## src/rtl/stopwatch_vga_render.sv

```systemverilog
// rtl/stopwatch_vga_render.sv - BCD stopwatch with lap freeze and seven-segment VGA renderer
module stopwatch_vga_render #(
  parameter int          TICK_DIV = 100000,
  parameter int          X0       = 10,
  parameter int          Y0       = 120,
  parameter int          SEG_T    = 8,
  parameter int          SEG_L    = 32,
  parameter int          PITCH    = 64,
  parameter logic [11:0] FG_COLOR = 12'hF00,
  parameter logic [11:0] BG_COLOR = 12'h000
) (
  input  logic        CLK,
  input  logic        RST,
  input  logic        i_pix_stb,
  input  logic [9:0]  i_x,
  input  logic [8:0]  i_y,
  input  logic        i_start_stop,
  input  logic        i_lap,
  input  logic        i_clear,
  output logic [3:0]  VGA_R,
  output logic [3:0]  VGA_G,
  output logic [3:0]  VGA_B,
  output logic        o_running,
  output logic        o_lap,
  output logic [35:0] o_time,
  output logic        o_wrap
);

  localparam int            PW        = $clog2(TICK_DIV);
  localparam logic [PW-1:0] PRESC_TOP = PW'(TICK_DIV - 1);
  localparam int            T         = SEG_T;
  localparam int            L         = SEG_L;

  logic [PW-1:0] presc_q, presc_d;
  logic          running_q, running_d;
  logic          lap_q, lap_d;
  logic          wrap_q, wrap_d;
  logic [35:0]   time_q, time_d;
  logic [35:0]   disp_q, disp_d;
  logic [11:0]   rgb_q, rgb_d;
  logic          tick;
  logic          carry;
  logic          lit;
  logic          colon_on;
  logic [6:0]    segs;
  logic          xa, xb, xe, xs, ya, yb, yc, yd, yg;
  int            px, py, dx;

  // Digit k counts from H1 (k=0) to m0 (k=8); tens of minutes/seconds stop at 5.
  function automatic logic [3:0] digit_max(int k);
    return (k == 2 || k == 4) ? 4'd5 : 4'd9;
  endfunction

  // Segment pattern ordered {a,b,c,d,e,f,g}.
  function automatic logic [6:0] seg_decode(logic [3:0] v);
    case (v)
      4'd0:    return 7'b1111110;
      4'd1:    return 7'b0110000;
      4'd2:    return 7'b1101101;
      4'd3:    return 7'b1111001;
      4'd4:    return 7'b0110011;
      4'd5:    return 7'b1011011;
      4'd6:    return 7'b1011111;
      4'd7:    return 7'b1110000;
      4'd8:    return 7'b1111111;
      4'd9:    return 7'b1111011;
      default: return 7'b0000000;
    endcase
  endfunction

  function automatic logic in_span(int v, int lo, int len);
    return (v >= lo) && (v < lo + len);
  endfunction

  assign tick = running_q && (presc_q == PRESC_TOP);

  // Prescaler, BCD carry chain, run/lap toggles and the displayed copy; clear overrides all but running.
  always_comb begin
    presc_d = presc_q;
    if (running_q) presc_d = tick ? '0 : presc_q + 1'b1;
    time_d = time_q;
    carry  = tick;
    for (int k = 8; k >= 0; k--) begin
      if (carry) begin
        if (time_q[(8-k)*4 +: 4] == digit_max(k)) begin
          time_d[(8-k)*4 +: 4] = 4'd0;
        end else begin
          time_d[(8-k)*4 +: 4] = time_q[(8-k)*4 +: 4] + 4'd1;
          carry = 1'b0;
        end
      end
    end
    wrap_d    = carry;
    running_d = running_q ^ i_start_stop;
    lap_d     = lap_q ^ i_lap;
    disp_d    = lap_q ? disp_q : time_q;
    if (i_clear) begin
      time_d  = '0;
      presc_d = '0;
      disp_d  = '0;
      lap_d   = 1'b0;
      wrap_d  = 1'b0;
    end
  end

  // Hit-test the pixel against every digit's segments and the separators.
  always_comb begin
    px       = {22'd0, i_x};
    py       = {23'd0, i_y};
    lit      = 1'b0;
    segs     = 7'd0;
    dx       = 0;
    xa = 1'b0; xb = 1'b0; xe = 1'b0; xs = 1'b0;
    ya = 1'b0; yb = 1'b0; yc = 1'b0; yd = 1'b0; yg = 1'b0;
    // Blink follows the live millisecond count so it keeps pulsing during a lap freeze.
    colon_on = !running_q || (time_q[11:8] < 4'd5);
    for (int k = 0; k < 9; k++) begin
      dx   = X0 + k * PITCH;
      segs = seg_decode(disp_q[(8-k)*4 +: 4]);
      xa   = in_span(px, dx + T, L);
      xb   = in_span(px, dx + T + L, T);
      xe   = in_span(px, dx, T);
      xs   = in_span(px, dx + 2*T + L + T/2, T);
      ya   = in_span(py, Y0, T);
      yb   = in_span(py, Y0 + T, L);
      yc   = in_span(py, Y0 + 2*T + L, L);
      yd   = in_span(py, Y0 + 2*T + 2*L, T);
      yg   = in_span(py, Y0 + T + L, T);
      lit  = lit | (segs[6] & xa & ya) | (segs[5] & xb & yb) | (segs[4] & xb & yc)
                 | (segs[3] & xa & yd) | (segs[2] & xe & yc) | (segs[1] & xe & yb)
                 | (segs[0] & xa & yg);
      if (k == 1 || k == 3)
        lit = lit | (colon_on & xs & (in_span(py, Y0 + L/2, T) |
                                      in_span(py, Y0 + 2*T + 3*L/2 - T, T)));
      if (k == 5) lit = lit | (xs & yd);
    end
    rgb_d = i_pix_stb ? (lit ? FG_COLOR : BG_COLOR) : rgb_q;
  end

  // State register.
  always_ff @(posedge CLK or posedge RST) begin
    if (RST) begin
      presc_q   <= '0;
      running_q <= 1'b0;
      lap_q     <= 1'b0;
      wrap_q    <= 1'b0;
      time_q    <= '0;
      disp_q    <= '0;
      rgb_q     <= '0;
    end else begin
      presc_q   <= presc_d;
      running_q <= running_d;
      lap_q     <= lap_d;
      wrap_q    <= wrap_d;
      time_q    <= time_d;
      disp_q    <= disp_d;
      rgb_q     <= rgb_d;
    end
  end

  assign {VGA_R, VGA_G, VGA_B} = rgb_q;
  assign o_running = running_q;
  assign o_lap     = lap_q;
  assign o_time    = time_q;
  assign o_wrap    = wrap_q;

endmodule

```

## config.mk

```make
export PLATFORM = asap7
export DESIGN_NAME = stopwatch_vga_render
export DESIGN_NICKNAME = d
export VERILOG_FILES = /design/src/rtl/stopwatch_vga_render.sv
export SDC_FILE = /design/constraint.sdc
export NUM_CORES = 1
export LEC_CHECK = 0
export BUFFER_PORTS_ARGS = -buffer_cell BUFx2_ASAP7_75t_R
export CELL_PAD_IN_SITES_DETAIL_PLACEMENT = 1
export CELL_PAD_IN_SITES_GLOBAL_PLACEMENT = 1
export CORE_MARGIN = 2.5
export CORE_UTILIZATION = 49
export CORNER = TC
export CTS_BUF_LIST = BUFx2_ASAP7_75t_R
export CTS_CLUSTER_DIAMETER = 8
export CTS_CLUSTER_SIZE = 30
export DETAILED_ROUTE_END_ITERATION = 8
export PLACE_DENSITY_LB_ADDON = 0.12
export SYNTH_ARGS = -nofsm -noshare
export SYNTH_HDL_FRONTEND = slang
export SYNTH_SLANG_ARGS = --single-unit
```

## constraint.sdc

```tcl
# times in ps, capacitances in fF
create_clock -name CLK -period 470 [get_ports CLK]
set_input_delay 23.5 -clock CLK [delete_from_list [all_inputs] [get_ports CLK]]
set_output_delay 23.5 -clock CLK [all_outputs]
set_load 0.5 [all_outputs]
```

==> results.md, run 1 <==
* Final critical-path required period at 430 ps
* Cells after DPL at 1023
* Number of vias after detailed routing at 8173
* Least-Margin Pin Slew at 250 ps
* Xor/xnor share of the synthesized area at 5.32%
* Relative max-transition margin at 21.8%
* Number of hold buffers added after CTS at 8
* Clk pwr share at 27.7%
* Clock transition time at the flip-flop clock pins of the worst setup and hold paths at 50 ps
* Hpwl dp at 1970 um
* Post-layout instance count excluding filler cells at 1049
* Post-synthesis cell type count at 34
* Final period util at 91.5%
* Switching portion of total power at 42.2%
* Dominant combinational cell family by area after synthesis: simple AND/OR/NAND/NOR gates
* Setup Skew at 8.75 ps
* Number of sinks handled by clock tree synthesis at 93
* Synthesized instance count at 813
* Number of fill cells at 1520
* Achievable clock frequency at 2330 MHz
* Setup repair bufs after CTS at 0
* Post-synthesis simple-gate area fraction at 27.7%
* Global-route total usage across every layer at 7.79%
* Run status: completed
* Placer congestion estimate at 0.627
* Synthesized area per cell at 0.126 um^2
* Starting utilization of the core area at 50.6%
* Footprint of the multi-input gates at 58.2 um^2
* Startpoint kind of the worst setup timing path: flip-flop
* Resized Gates After CTS at 0
* Deepest level of the CTS H-tree at 3
* Final net count at 965
* Area of the die at 379 um^2
* Final Slew Violations at 0
* Yosys top cell by area: DFFASRHQNx1
* Category of the worst setup path capture point: flip-flop
* CP Cell Sequence: OR5x1 -> INVx1 -> AND4x1 -> NOR2x1 -> OR3x1 -> OR2x2 -> OAI21x1 -> AND4x1
* Sequential group share of total power at 40.7%
* Hold Fails Final Rpt at 0
* Sequential-to-total area share from yosys stat at 34.4%
* Number of warning messages in the yosys log at 1
* Count of state elements after synthesis at 93
* Maximum number of pins on one net before global-route repair at 74
* M3 wire length at 1240 um
* Critical path's largest stage delay at 79 ps
* Die height at 19.5 um
* Vias in the first global route at 7574
* TritonCTS clock tree: done
* Growth of design area from synthesis to finish at 9.82%
* Cell with the most instances after synthesis: INVx1
* Source-to-sink clock delay at the later pin of the worst-skew pair at 73 ps
* Antenna Violating Nets Remaining at 0
* Final wirelength at 2530 um
* Maximum resistive drop on vdd at 1.36 mV
* Fraction of post-synthesis cell area in the top cell type by area at 34.4%
* Crit Path Category: flip-flop to flip-flop
* Count of pins on the block boundary at 76
* Cell types occupying the most area after synthesis: DFFASRHQNx1 (34%), OA211x2 (6.9%), NAND2x1 (6.2%), AO21x1 (4.7%), BUFx2 (4.3%)
* Clock tree root driver cell: BUFx2
* Core Box Area at 202 um^2
* Max-capacitance violation count at 0
* Arrival time at the worst endpoint at 484 ps
* Die width at 19.5 um
* Highest-delay cell along the critical path: DFFASRHQNx1
* Power per cell area at 3600 nW/um^2
* Final setup violation count at 0
* Portion of total power attributed to combinational logic at 31.6%
* Overall overflow remaining after global route at 0
* TNS Setup at 0 ps
* Setup repair after global routing missed its margin: no
* Residual DRC at 0
* Drt first-iter violations at 203
* Number of buffers added on ports at 63
* Adder and majority cell fraction of the synthesized area at 0.513%
* First-pass GRT wire length at 3950 um
* Share of post-route cells with drive strength above 1 at 31.5%
* Maximum net fanout on the critical path at 10
* Buffers & Inverters on Critical Path at 1
* Via/cell ratio at 7.79
* Site row count at 52
* Share of the synthesized area in compound gates (AO/OA/AOI/OAI) at 23.2%
* Leak pwr at 85.8 nW
* Worst min path class: primary input to flip-flop
* Clock buffer depth at 2
* Area taken by flip-flops and latches at 35.3 um^2
* N_diodes at 0
* Total internal power at 0.234 mW
* Commonest register cell after synthesis: DFFASRHQNx1
* Post-route M2 wirelength at 965 um
* Area of the mapped netlist at 102 um^2
* M4 Routed Length at 262 um
* Switch Pwr at 0.171 mW
* Cell family contributing the most delay on the critical path: simple AND/OR/NAND/NOR gates
* Cell occurring most often along the worst timing path: AND4x1
* Mean routed wirelength per cell at 2.41 um
* TritonCTS buffer count at 9
* Asr flop ratio synth at 100%
* WP data required at 524 ps
* Most instantiated cells after synthesis: INVx1 (99), DFFASRHQNx1 (93), NAND2x1 (73), OA211x2 (61), BUFx2 (60)
* Router iterations before antenna repair at 4
[sequential cells by signal, indices dropped and copies added, names as in the netlist]
signal / flops
disp_q: 36
o_time: 36
presc_q: 17
o_lap: 1
o_running: 1
o_wrap: 1
rgb_q: 1
[power groups by stage]
| stage | Clock (mW) | Combinational, mW | Sequential, mW |
|---|---|---|---|
| floorplan | 0 | 0.115 | 0.163 |
| global placement | 0 | 0.122 | 0.170 |
| detailed placement | 0 | 0.124 | 0.170 |
| CTS | 0.115 | 0.127 | 0.165 |
| global route | 0.123 | 0.134 | 0.166 |
| finish | 0.112 | 0.128 | 0.165 |
[area by class of cell]
| cell class | count | share of cell area (%) |
|---|---|---|
| clock buffers | 10 | 0.648 |
| clock inverters | 6 | 0.609 |
| inverters | 100 | 3.94 |
| multi-input cells | 557 | 51.7 |
| flip-flops and latches | 93 | 31.3 |
| well taps | 104 | 2.70 |
| tie cells | 101 | 3.93 |
| repair buffers | 78 | 5.12 |
[cell usage in the layout, fill, tap and decap left out, drive strengths merged, types with 6 or more instances in the layout]
master     instances
DFFASRHQN         93
AO22               6
OA211             61
INV              105
OR5               10
OA21              40
BUF               88
AND4              30
AND3              38
OR4               24
AND2              41
OR3               32
NOR2              25
OR2               15
TIELO              8
XOR2              10
OAI21             14
AO32              14
XNOR2             24
AND5              10
TIEHI             93
AO21              55
NAND2             73
AOI21             11
[layer usage]
metal | up-vias | global-route usage [%] | share of wire, %
M7 | - | 0 | 0
M6 | 0 | 0 | 0
M5 | 0 | 1.59 | 2.4
M4 | 62 | 2.94 | 10
M3 | 490 | 15.6 | 49
M2 | 4609 | 17.7 | 38
M1 | 3012 | - | -
[cells by family (layout without fill, tap and decap cells)]
group | count (synthesis) | after routing
AND/OR/NAND/NOR | 304 | 304
AO/OA/AOI/OAI | 215 | 215
buffers and inverters | 161 | 194
flip-flops | 93 | 93
XOR/XNOR | 34 | 34
adder cells (fa/ha/maj) | 4 | 4
other | 2 | 101
[final timing paths]
path	from	end	slack (ps)	cells past startpoint
worst max-delay path	presc_q[3]$_DFFE_PP0P_	o_time[7]$_DFFE_PP0P_	40	8
worst min-delay path	i_clear	o_time[29]$_DFFE_PP0P_	6	3
worst max register to register	presc_q[3]$_DFFE_PP0P_	o_time[7]$_DFFE_PP0P_	40	8
worst min register to register	presc_q[2]$_DFFE_PP0P_	presc_q[2]$_DFFE_PP0P_	74	2
max in group asynchronous	RST	presc_q[12]$_DFFE_PP0P_	341	5
min in group asynchronous	RST	o_time[29]$_DFFE_PP0P_	8	4
[worst reg2reg max path, delay by kind of cell, from the launching register on]
| family | cells | stage delay [ps] |
|---|---|---|
| and+or+nand+nor | 6 | 297 |
| AOI/OAI and AO/OA | 1 | 15 |
| DFF | 1 | 79 |
| buffers and inverters | 1 | 21 |
[stage by stage]
step	setup WS (ps)	cell area [um^2]	power (mW)	util, %	hold WS, ps
after floorplan	89.9	107	0.278	-	36.8
after global placement	60.8	110	0.291	54.5	54.3
after detailed placement	49.1	110	0.295	54.5	54.5
after CTS	40.8	112	0.407	55.5	1.67
after global routing	26.1	112	0.423	55.6	1.25
final	40.0	112	0.405	55.6	6.22
No activity file was read; power rests on OpenSTA's default activity.
==> run 2, diff against run 1 <==
Settings changed: CORE_ASPECT_RATIO from default to 2, RECOVER_POWER from default to 25.
==> run 2 against run 1 <==
Critical path type unchanged. The flow now finishes with violations (max-capacitance violations, max-slew violations). Via count decreased by 2.2%. Largest power group unchanged. Non-clock buffer count grew 1. Total power decreased by 0.62%.
==> results.md, run 2 (same netlist as run 1, synthesis figures left out) <==
* Run status: finished with violations
* Failing checks: max-capacitance violations, max-slew violations
* Highest-delay cell along the critical path: DFFASRHQNx1
* Hold Fails Final Rpt at 0 (unchanged)
* Number of vias after detailed routing at 7994 (-2.2%)
* Clock transition time at the flip-flop clock pins of the worst setup and hold paths at 44 ps (-6 ps)
* First-pass GRT wire length at 4080 um (+3.4%)
* M3 wire length at 1540 um (+24%)
* Starting utilization of the core area at 50.5% (-0.10 points)
* Antenna Violating Nets Remaining at 0 (unchanged)
* Clock tree root driver cell: BUFx2
* Final Slew Violations at 77 (+77)
* RR Startpoint: presc_q[3]$_DFFE_PP0P_
* Maximum net fanout on the critical path at 10 (unchanged)
* Die width at 15.2 um (-22%)
* Growth of design area from synthesis to finish at 10.9%
* M4 Routed Length at 205 um (-22%)
* Maximum number of pins on one net before global-route repair at 77 (+4.1%)
* Capturing element of the worst setup path: o_time[6]$_DFFE_PP0P_
* Least-Margin Pin Slew at 649 ps (+398 ps)
* Power per cell area at 3550 nW/um^2 (-1.6%)
* Critical path's largest stage delay at 79 ps (about the same)
* Die height at 25.4 um (+31%)
* Post-route M2 wirelength at 814 um (-16%)
* Share of post-route cells with drive strength above 1 at 31.5% (-0.033 points)
* Deepest level of the CTS H-tree at 3 (unchanged)
* Worst min path class: primary input to flip-flop
* Residual DRC at 0 (unchanged)
* Vias in the first global route at 7663 (+1.2%)
* Most common cell after layout, fill and taps aside: INVx1
* Resized Gates After CTS at 0 (unchanged)
* Placer congestion estimate at 0.574 (-8.5%)
* TritonCTS clock tree: done
* Crit Path Category: flip-flop to flip-flop
* Hpwl dp at 2170 um (+10%)
* WP data required at 526 ps (+2 ps)
* Post-layout instance count excluding filler cells at 1094 (+4.3%)
* Clock buffer depth at 2 (unchanged)
* Leak pwr at 85.8 nW (about the same)
* Setup repair bufs after CTS at 0 (unchanged)
* Site row count at 74 (+42%)
* Maximum resistive drop on vdd at 1.15 mV (-16%)
* Count of pins on the block boundary at 76 (unchanged)
* Setup repair after global routing missed its margin: no
* TritonCTS buffer count at 9 (unchanged)
* Final critical-path required period at 421 ps (-8.91 ps)
* N_diodes at 0 (unchanged)
* Source-to-sink clock delay at the later pin of the worst-skew pair at 72 ps (about the same)
* CP Cell Sequence: OR5x1 -> INVx1 -> AND4x1 -> NOR2x1 -> OR3x1 -> OR2x2 -> XNOR2x2 -> AND2x2
* Count of cells along the worst register-to-register path at 8 (unchanged)
* Number of sinks handled by clock tree synthesis at 93 (unchanged)
* Arrival time at the worst endpoint at 477 ps (-7 ps)
* Capture instance of the worst register-to-register path: o_time[6]$_DFFE_PP0P_
* Final period util at 89.6% (-1.9 points)
* Cells after DPL at 1067 (+4.3%)
* Mean routed wirelength per cell at 2.45 um (+1.3%)
* Number of hold buffers added after CTS at 8 (unchanged)
* Final net count at 966 (+0.10%)
* Most used cells in the layout excluding fill and tap cells: INVx1 (98), DFFASRHQNx1 (93), TIEHIx1 (93)
* Relative max-transition margin at -103% (-120 points)
* Router iterations before antenna repair at 4 (unchanged)
* Via/cell ratio at 7.31 (-6.2%)
* Final setup violation count at 0 (unchanged)
* Drt first-iter violations at 172 (-15%)
* Core Box Area at 203 um^2 (+0.20%)
* Achievable clock frequency at 2380 MHz (+2.1%)
* Reg2Reg Setup Slack at 49 ps (+9 ps)
* Final wirelength at 2680 um (+5.6%)
* Category of the worst setup path capture point: flip-flop
* Area of the die at 387 um^2 (+2.3%)
* Setup Skew at 7.25 ps (-1.50 ps)
* Critical path startpoint: presc_q[3]$_DFFE_PP0P_
* Number of fill cells at 1518 (-0.13%)
* Overall Power at 0.403 mW (-0.62%)
* Overall overflow remaining after global route at 0 (unchanged)
* TNS Setup at 0 ps (unchanged)
* Max Used Layer: M5
* Global-route total usage across every layer at 8.16% (+0.37 points)
* Startpoint kind of the worst setup timing path: flip-flop
* Max-capacitance violation count at 1 (+1)
* Number of buffers added on ports at 63 (unchanged)
[run 2: area by class of cell]
type | count | area [um^2] | area share [%]
Inverter | 100 | 4.40 | 3.88
Clock inverter | 6 | 0.467 | 0.411
Tie cell | 101 | 4.42 | 3.89
Timing Repair Buffer | 79 | 5.83 | 5.13
Sequential cell | 93 | 35.3 | 31.0
Clock buffer | 10 | 0.729 | 0.642
Tap cell | 148 | 4.32 | 3.80
Multi-Input combinational cell | 557 | 58.2 | 51.2
[run 2: worst min-delay path by stage]
stage                       startpoint                     end  depth (start not counted)
after global placement    i_start_stop     o_running$_DFF_PP0_                          2
after global routing           i_clear  o_time[35]$_DFFE_PP0P_                          4
final                     i_start_stop     o_running$_DFF_PP0_                          5
after floorplan           i_start_stop     o_running$_DFF_PP0_                          1
after detailed placement  i_start_stop     o_running$_DFF_PP0_                          2
after CTS                      i_clear  o_time[35]$_DFFE_PP0P_                          3
[run 2: worst max-delay path: cells and delay by family, from the launching register on]
kind / cells / cell delay [ps]
simple gates: 6 / 274
flops: 1 / 79
xor+xnor: 1 / 31
buf+inv: 1 / 20
[run 2: metrics by stage]
stage               util (%)  worst slack [ps]  cell area, um^2  hold slack (ps)
global route            56.0              37.1              114             13.5
CTS                     55.9              49.6              113            0.332
floorplan                  -              89.9              107             36.8
finish                  56.0              49.0              114             22.1
global placement        55.0              63.0              112             54.1
detailed placement      55.0              55.7              112             55.3
[run 2: routing by layer]
layer,vias up,global-route usage [%]
M7,-,0
M5,0,2.80
M4,75,2.85
M6,0,0
M2,4512,14.0
M1,3014,-
M3,393,19.5
[run 2: where the power goes]
part           internal (mW)  total, mW  switching (mW)  leakage [nW]
Clock                 0.0269      0.108          0.0814          1.19
Sequential             0.149      0.165          0.0165          13.4
Combinational         0.0587      0.129          0.0707          71.2
Total                  0.234      0.403           0.169          85.8
==> run 3, diff against run 2 <==
Settings changed: CORE_MARGIN 2.5 to default, SETUP_SLACK_MARGIN from default to 20.0.
==> run 3 against run 2 <==
The run still ends with max-capacitance violations, max-slew violations unresolved. Core utilization is 0.53 points lower. Non-clock buffer count stayed put. Global-route usage up 3.2 points. Via count is 1.4% higher. Critical path depth stayed put. Clock power is 12% higher. Clock skew increased by 2.9 ps. Final cell count is 0.18% higher. First-iteration DRC count fell by 19%. Die area shrank 29%. Worst hold slack lost 11 ps. Flip-flop and latch count stayed put. Largest power group unchanged. Highest routed layer unchanged.
==> results.md, run 3 (same netlist as run 1, synthesis figures left out) <==
* Final Slew Violations at 68 (-12%)
* Die width at 12.2 um (-20%)
* TNS Setup at 0 ps (unchanged)
* Reg2Reg Setup Slack at 48 ps (about the same)
* Power per cell area at 3650 nW/um^2 (+2.9%)
* Deepest level of the CTS H-tree at 3 (unchanged)
* Drt first-iter violations at 139 (-19%)
* Sequential group share of total power at 39.7% (-1.3 points)
* Crit Path Category: flip-flop to flip-flop
* Site row count at 75 (+1.4%)
* Hpwl dp at 2020 um (-7.1%)
* First-pass GRT wire length at 3980 um (-2.5%)
* Number of sinks handled by clock tree synthesis at 93 (unchanged)
* Arrival time at the worst endpoint at 483 ps (+5 ps)
* Cell family contributing the most delay on the critical path: simple AND/OR/NAND/NOR gates
* Maximum net fanout on the critical path at 10 (unchanged)
* Capturing element of the worst setup path: o_time[6]$_DFFE_PP0P_
* RR Startpoint: presc_q[3]$_DFFE_PP0P_
* Achievable clock frequency at 2370 MHz (-0.33%)
* Least-Margin Pin Slew at 619 ps (-30.0 ps)
* Global-route total usage across every layer at 11.3% (+3.2 points)
* Source-to-sink clock delay at the later pin of the worst-skew pair at 76 ps (+4 ps)
* Share of post-route cells with drive strength above 1 at 31.5% (unchanged)
* N_diodes at 0 (unchanged)
* Hold Fails Final Rpt at 0 (unchanged)
* Die height at 22.4 um (-12%)
* Post-route M2 wirelength at 810 um (-0.49%)
* Max-capacitance violation count at 1 (unchanged)
* Growth of design area from synthesis to finish at 11.3%
* Portion of total power attributed to combinational logic at 31.3% (-0.8 points)
* Placer congestion estimate at 0.575 (+0.24%)
* Most common cell after layout, fill and taps aside: INVx1
* Total internal power at 0.237 mW (+1.2%)
* Final critical-path required period at 422 ps (+1.41 ps)
* M4 Routed Length at 154 um (-25%)
* Clock transition time at the flip-flop clock pins of the worst setup and hold paths at 49 ps (+5 ps)
* Count of pins on the block boundary at 76 (unchanged)
* TritonCTS buffer count at 9 (unchanged)
* Share of the core filled with cells in the final layout at 55.5% (-0.53 points)
* Core Box Area at 206 um^2 (+1.4%)
* Leak pwr at 86.1 nW (+0.29%)
* Run status: finished with violations
* Category of the worst setup path capture point: flip-flop
* Switching portion of total power at 43.0% (+1.2 points)
* Most used cells in the layout excluding fill and tap cells: INVx1 (98), DFFASRHQNx1 (93), TIEHIx1 (93)
* Critical path's largest stage delay at 81 ps (+2 ps)
* Highest-delay cell along the critical path: DFFASRHQNx1
* Vias in the first global route at 7771 (+1.4%)
* Capture instance of the worst register-to-register path: o_time[6]$_DFFE_PP0P_
* Startpoint kind of the worst setup timing path: flip-flop
* Worst min path class: primary input to flip-flop
* Area of the die at 274 um^2 (-29%)
* Final setup violation count at 0 (unchanged)
* Router iterations before antenna repair at 4 (unchanged)
* Number of vias after detailed routing at 8102 (+1.4%)
* Clock buffer depth at 2 (unchanged)
* Via/cell ratio at 7.39 (+1.2%)
* CP Cell Sequence: OR5x1 -> INVx1 -> AND4x1 -> NOR2x1 -> OR3x1 -> OR2x2 -> XNOR2x2 -> AND2x2
* Relative max-transition margin at -93.3% (+9.4 points)
* Critical path depth in cells at 8 (unchanged)
* Clock tree root driver cell: BUFx2
* Final period util at 89.9% (+0.30 points)
* Switch Pwr at 0.179 mW (+6.2%)
* TritonCTS clock tree: done
* Clk pwr share at 29.0% (+2.1 points)
* Setup repair bufs after CTS at 0 (unchanged)
* Final wirelength at 2590 um (-3.3%)
* Setup Skew at 10.1 ps (+2.87 ps)
* Starting utilization of the core area at 49.8% (-0.67 points)
* Residual DRC at 0 (unchanged)
* Overall overflow remaining after global route at 0 (unchanged)
* Setup repair after global routing missed its margin: no
* Count of cells along the worst register-to-register path at 8 (unchanged)
* M3 wire length at 1550 um (+0.91%)
* Failing checks: max-capacitance violations, max-slew violations
* Antenna Violating Nets Remaining at 0 (unchanged)
* Mean routed wirelength per cell at 2.36 um (-3.5%)
* Number of buffers added on ports at 63 (unchanged)
* WP data required at 530 ps (+4 ps)
* Number of fill cells at 1544 (+1.7%)
* Buffers & Inverters on Critical Path at 1 (unchanged)
* Final net count at 966 (unchanged)
* Maximum resistive drop on vdd at 1.43 mV (+25%)
* Maximum number of pins on one net before global-route repair at 74 (-3.9%)
* Critical path startpoint: presc_q[3]$_DFFE_PP0P_
## run 3: changes by cell type in the layout (fill, tap and decap cells not counted)
cell / previous run / this run
INVx2: 4 / 2
INVx6: 0 / 2
BUFx3: 5 / 4
CKINVDCx6p67: 0 / 1
## run 3: how the worst min path moves through the flow
stage / startpoint / end / slack, ps / cells after the start
2_1_floorplan: i_start_stop / o_running$_DFF_PP0_ / 37 / 1
3_3_place_gp: i_start_stop / o_running$_DFF_PP0_ / 56 / 2
3_5_place_dp: i_start_stop / o_running$_DFF_PP0_ / 56 / 2
4_1_cts: i_clear / o_time[19]$_DFFE_PP0P_ / 4 / 4
5_1_grt: i_clear / o_time[17]$_DFFE_PP0P_ / 2 / 4
6_report: i_clear / o_time[19]$_DFFE_PP0P_ / 11 / 4
## run 3: worst reg2reg max path: stages, from the launching register on
cell	delay, ps
DFFASRHQNx1	81
OR5x1	70
INVx1	20
AND4x1	61
NOR2x1	53
OR3x1	43
OR2x2	31
XNOR2x2	31
AND2x2	19
## run 3: area by class of cell
| class | count | area (um^2) | share of cell area [%] |
|---|---|---|---|
| Tap cell | 150 | 4.37 | 3.84 |
| Timing Repair Buffer | 79 | 5.82 | 5.10 |
| Sequential cell | 93 | 35.3 | 30.9 |
| Multi-Input combinational cell | 557 | 58.2 | 51.0 |
| Tie cell | 101 | 4.42 | 3.87 |
| Clock inverter | 7 | 0.933 | 0.818 |
| Inverter | 100 | 4.40 | 3.86 |
| Clock buffer | 9 | 0.656 | 0.575 |
## run 3: power by group through the flow
stage / Sequential [mW] / Combinational, mW / Clock, mW
2_1_floorplan: 0.163 / 0.115 / 0
3_5_place_dp: 0.171 / 0.126 / 0
6_report: 0.165 / 0.130 / 0.121
3_3_place_gp: 0.170 / 0.123 / 0
4_1_cts: 0.165 / 0.129 / 0.122
5_1_grt: 0.166 / 0.136 / 0.130
## run 3: metrics by stage
stage,hold WS [ps],cell area (um^2),cells,power [mW],setup WS [ps]
floorplan,36.8,107,912,0.278,89.9
global placement,56.2,112,1068,0.293,58.2
detailed placement,56.5,112,1068,0.296,51.8
CTS,3.92,114,1095,0.416,47.0
global route,1.76,114,1096,0.432,34.7
finish,10.9,114,1096,0.416,47.5
## run 3: repair_timing
action                                 CTS  global route
endpoints found under the hold margin   79             6
resized for setup                        0             0
hold buffers                            11             1
## run 3: layer usage
layer,vias up,share of wire [%],track usage (%)
M7,-,0,0
M1,3014,-,-
M4,53,6.0,2.26
M2,4633,31,20.7
M3,402,60,28.2
M6,0,0,0
M5,0,2.6,2.86
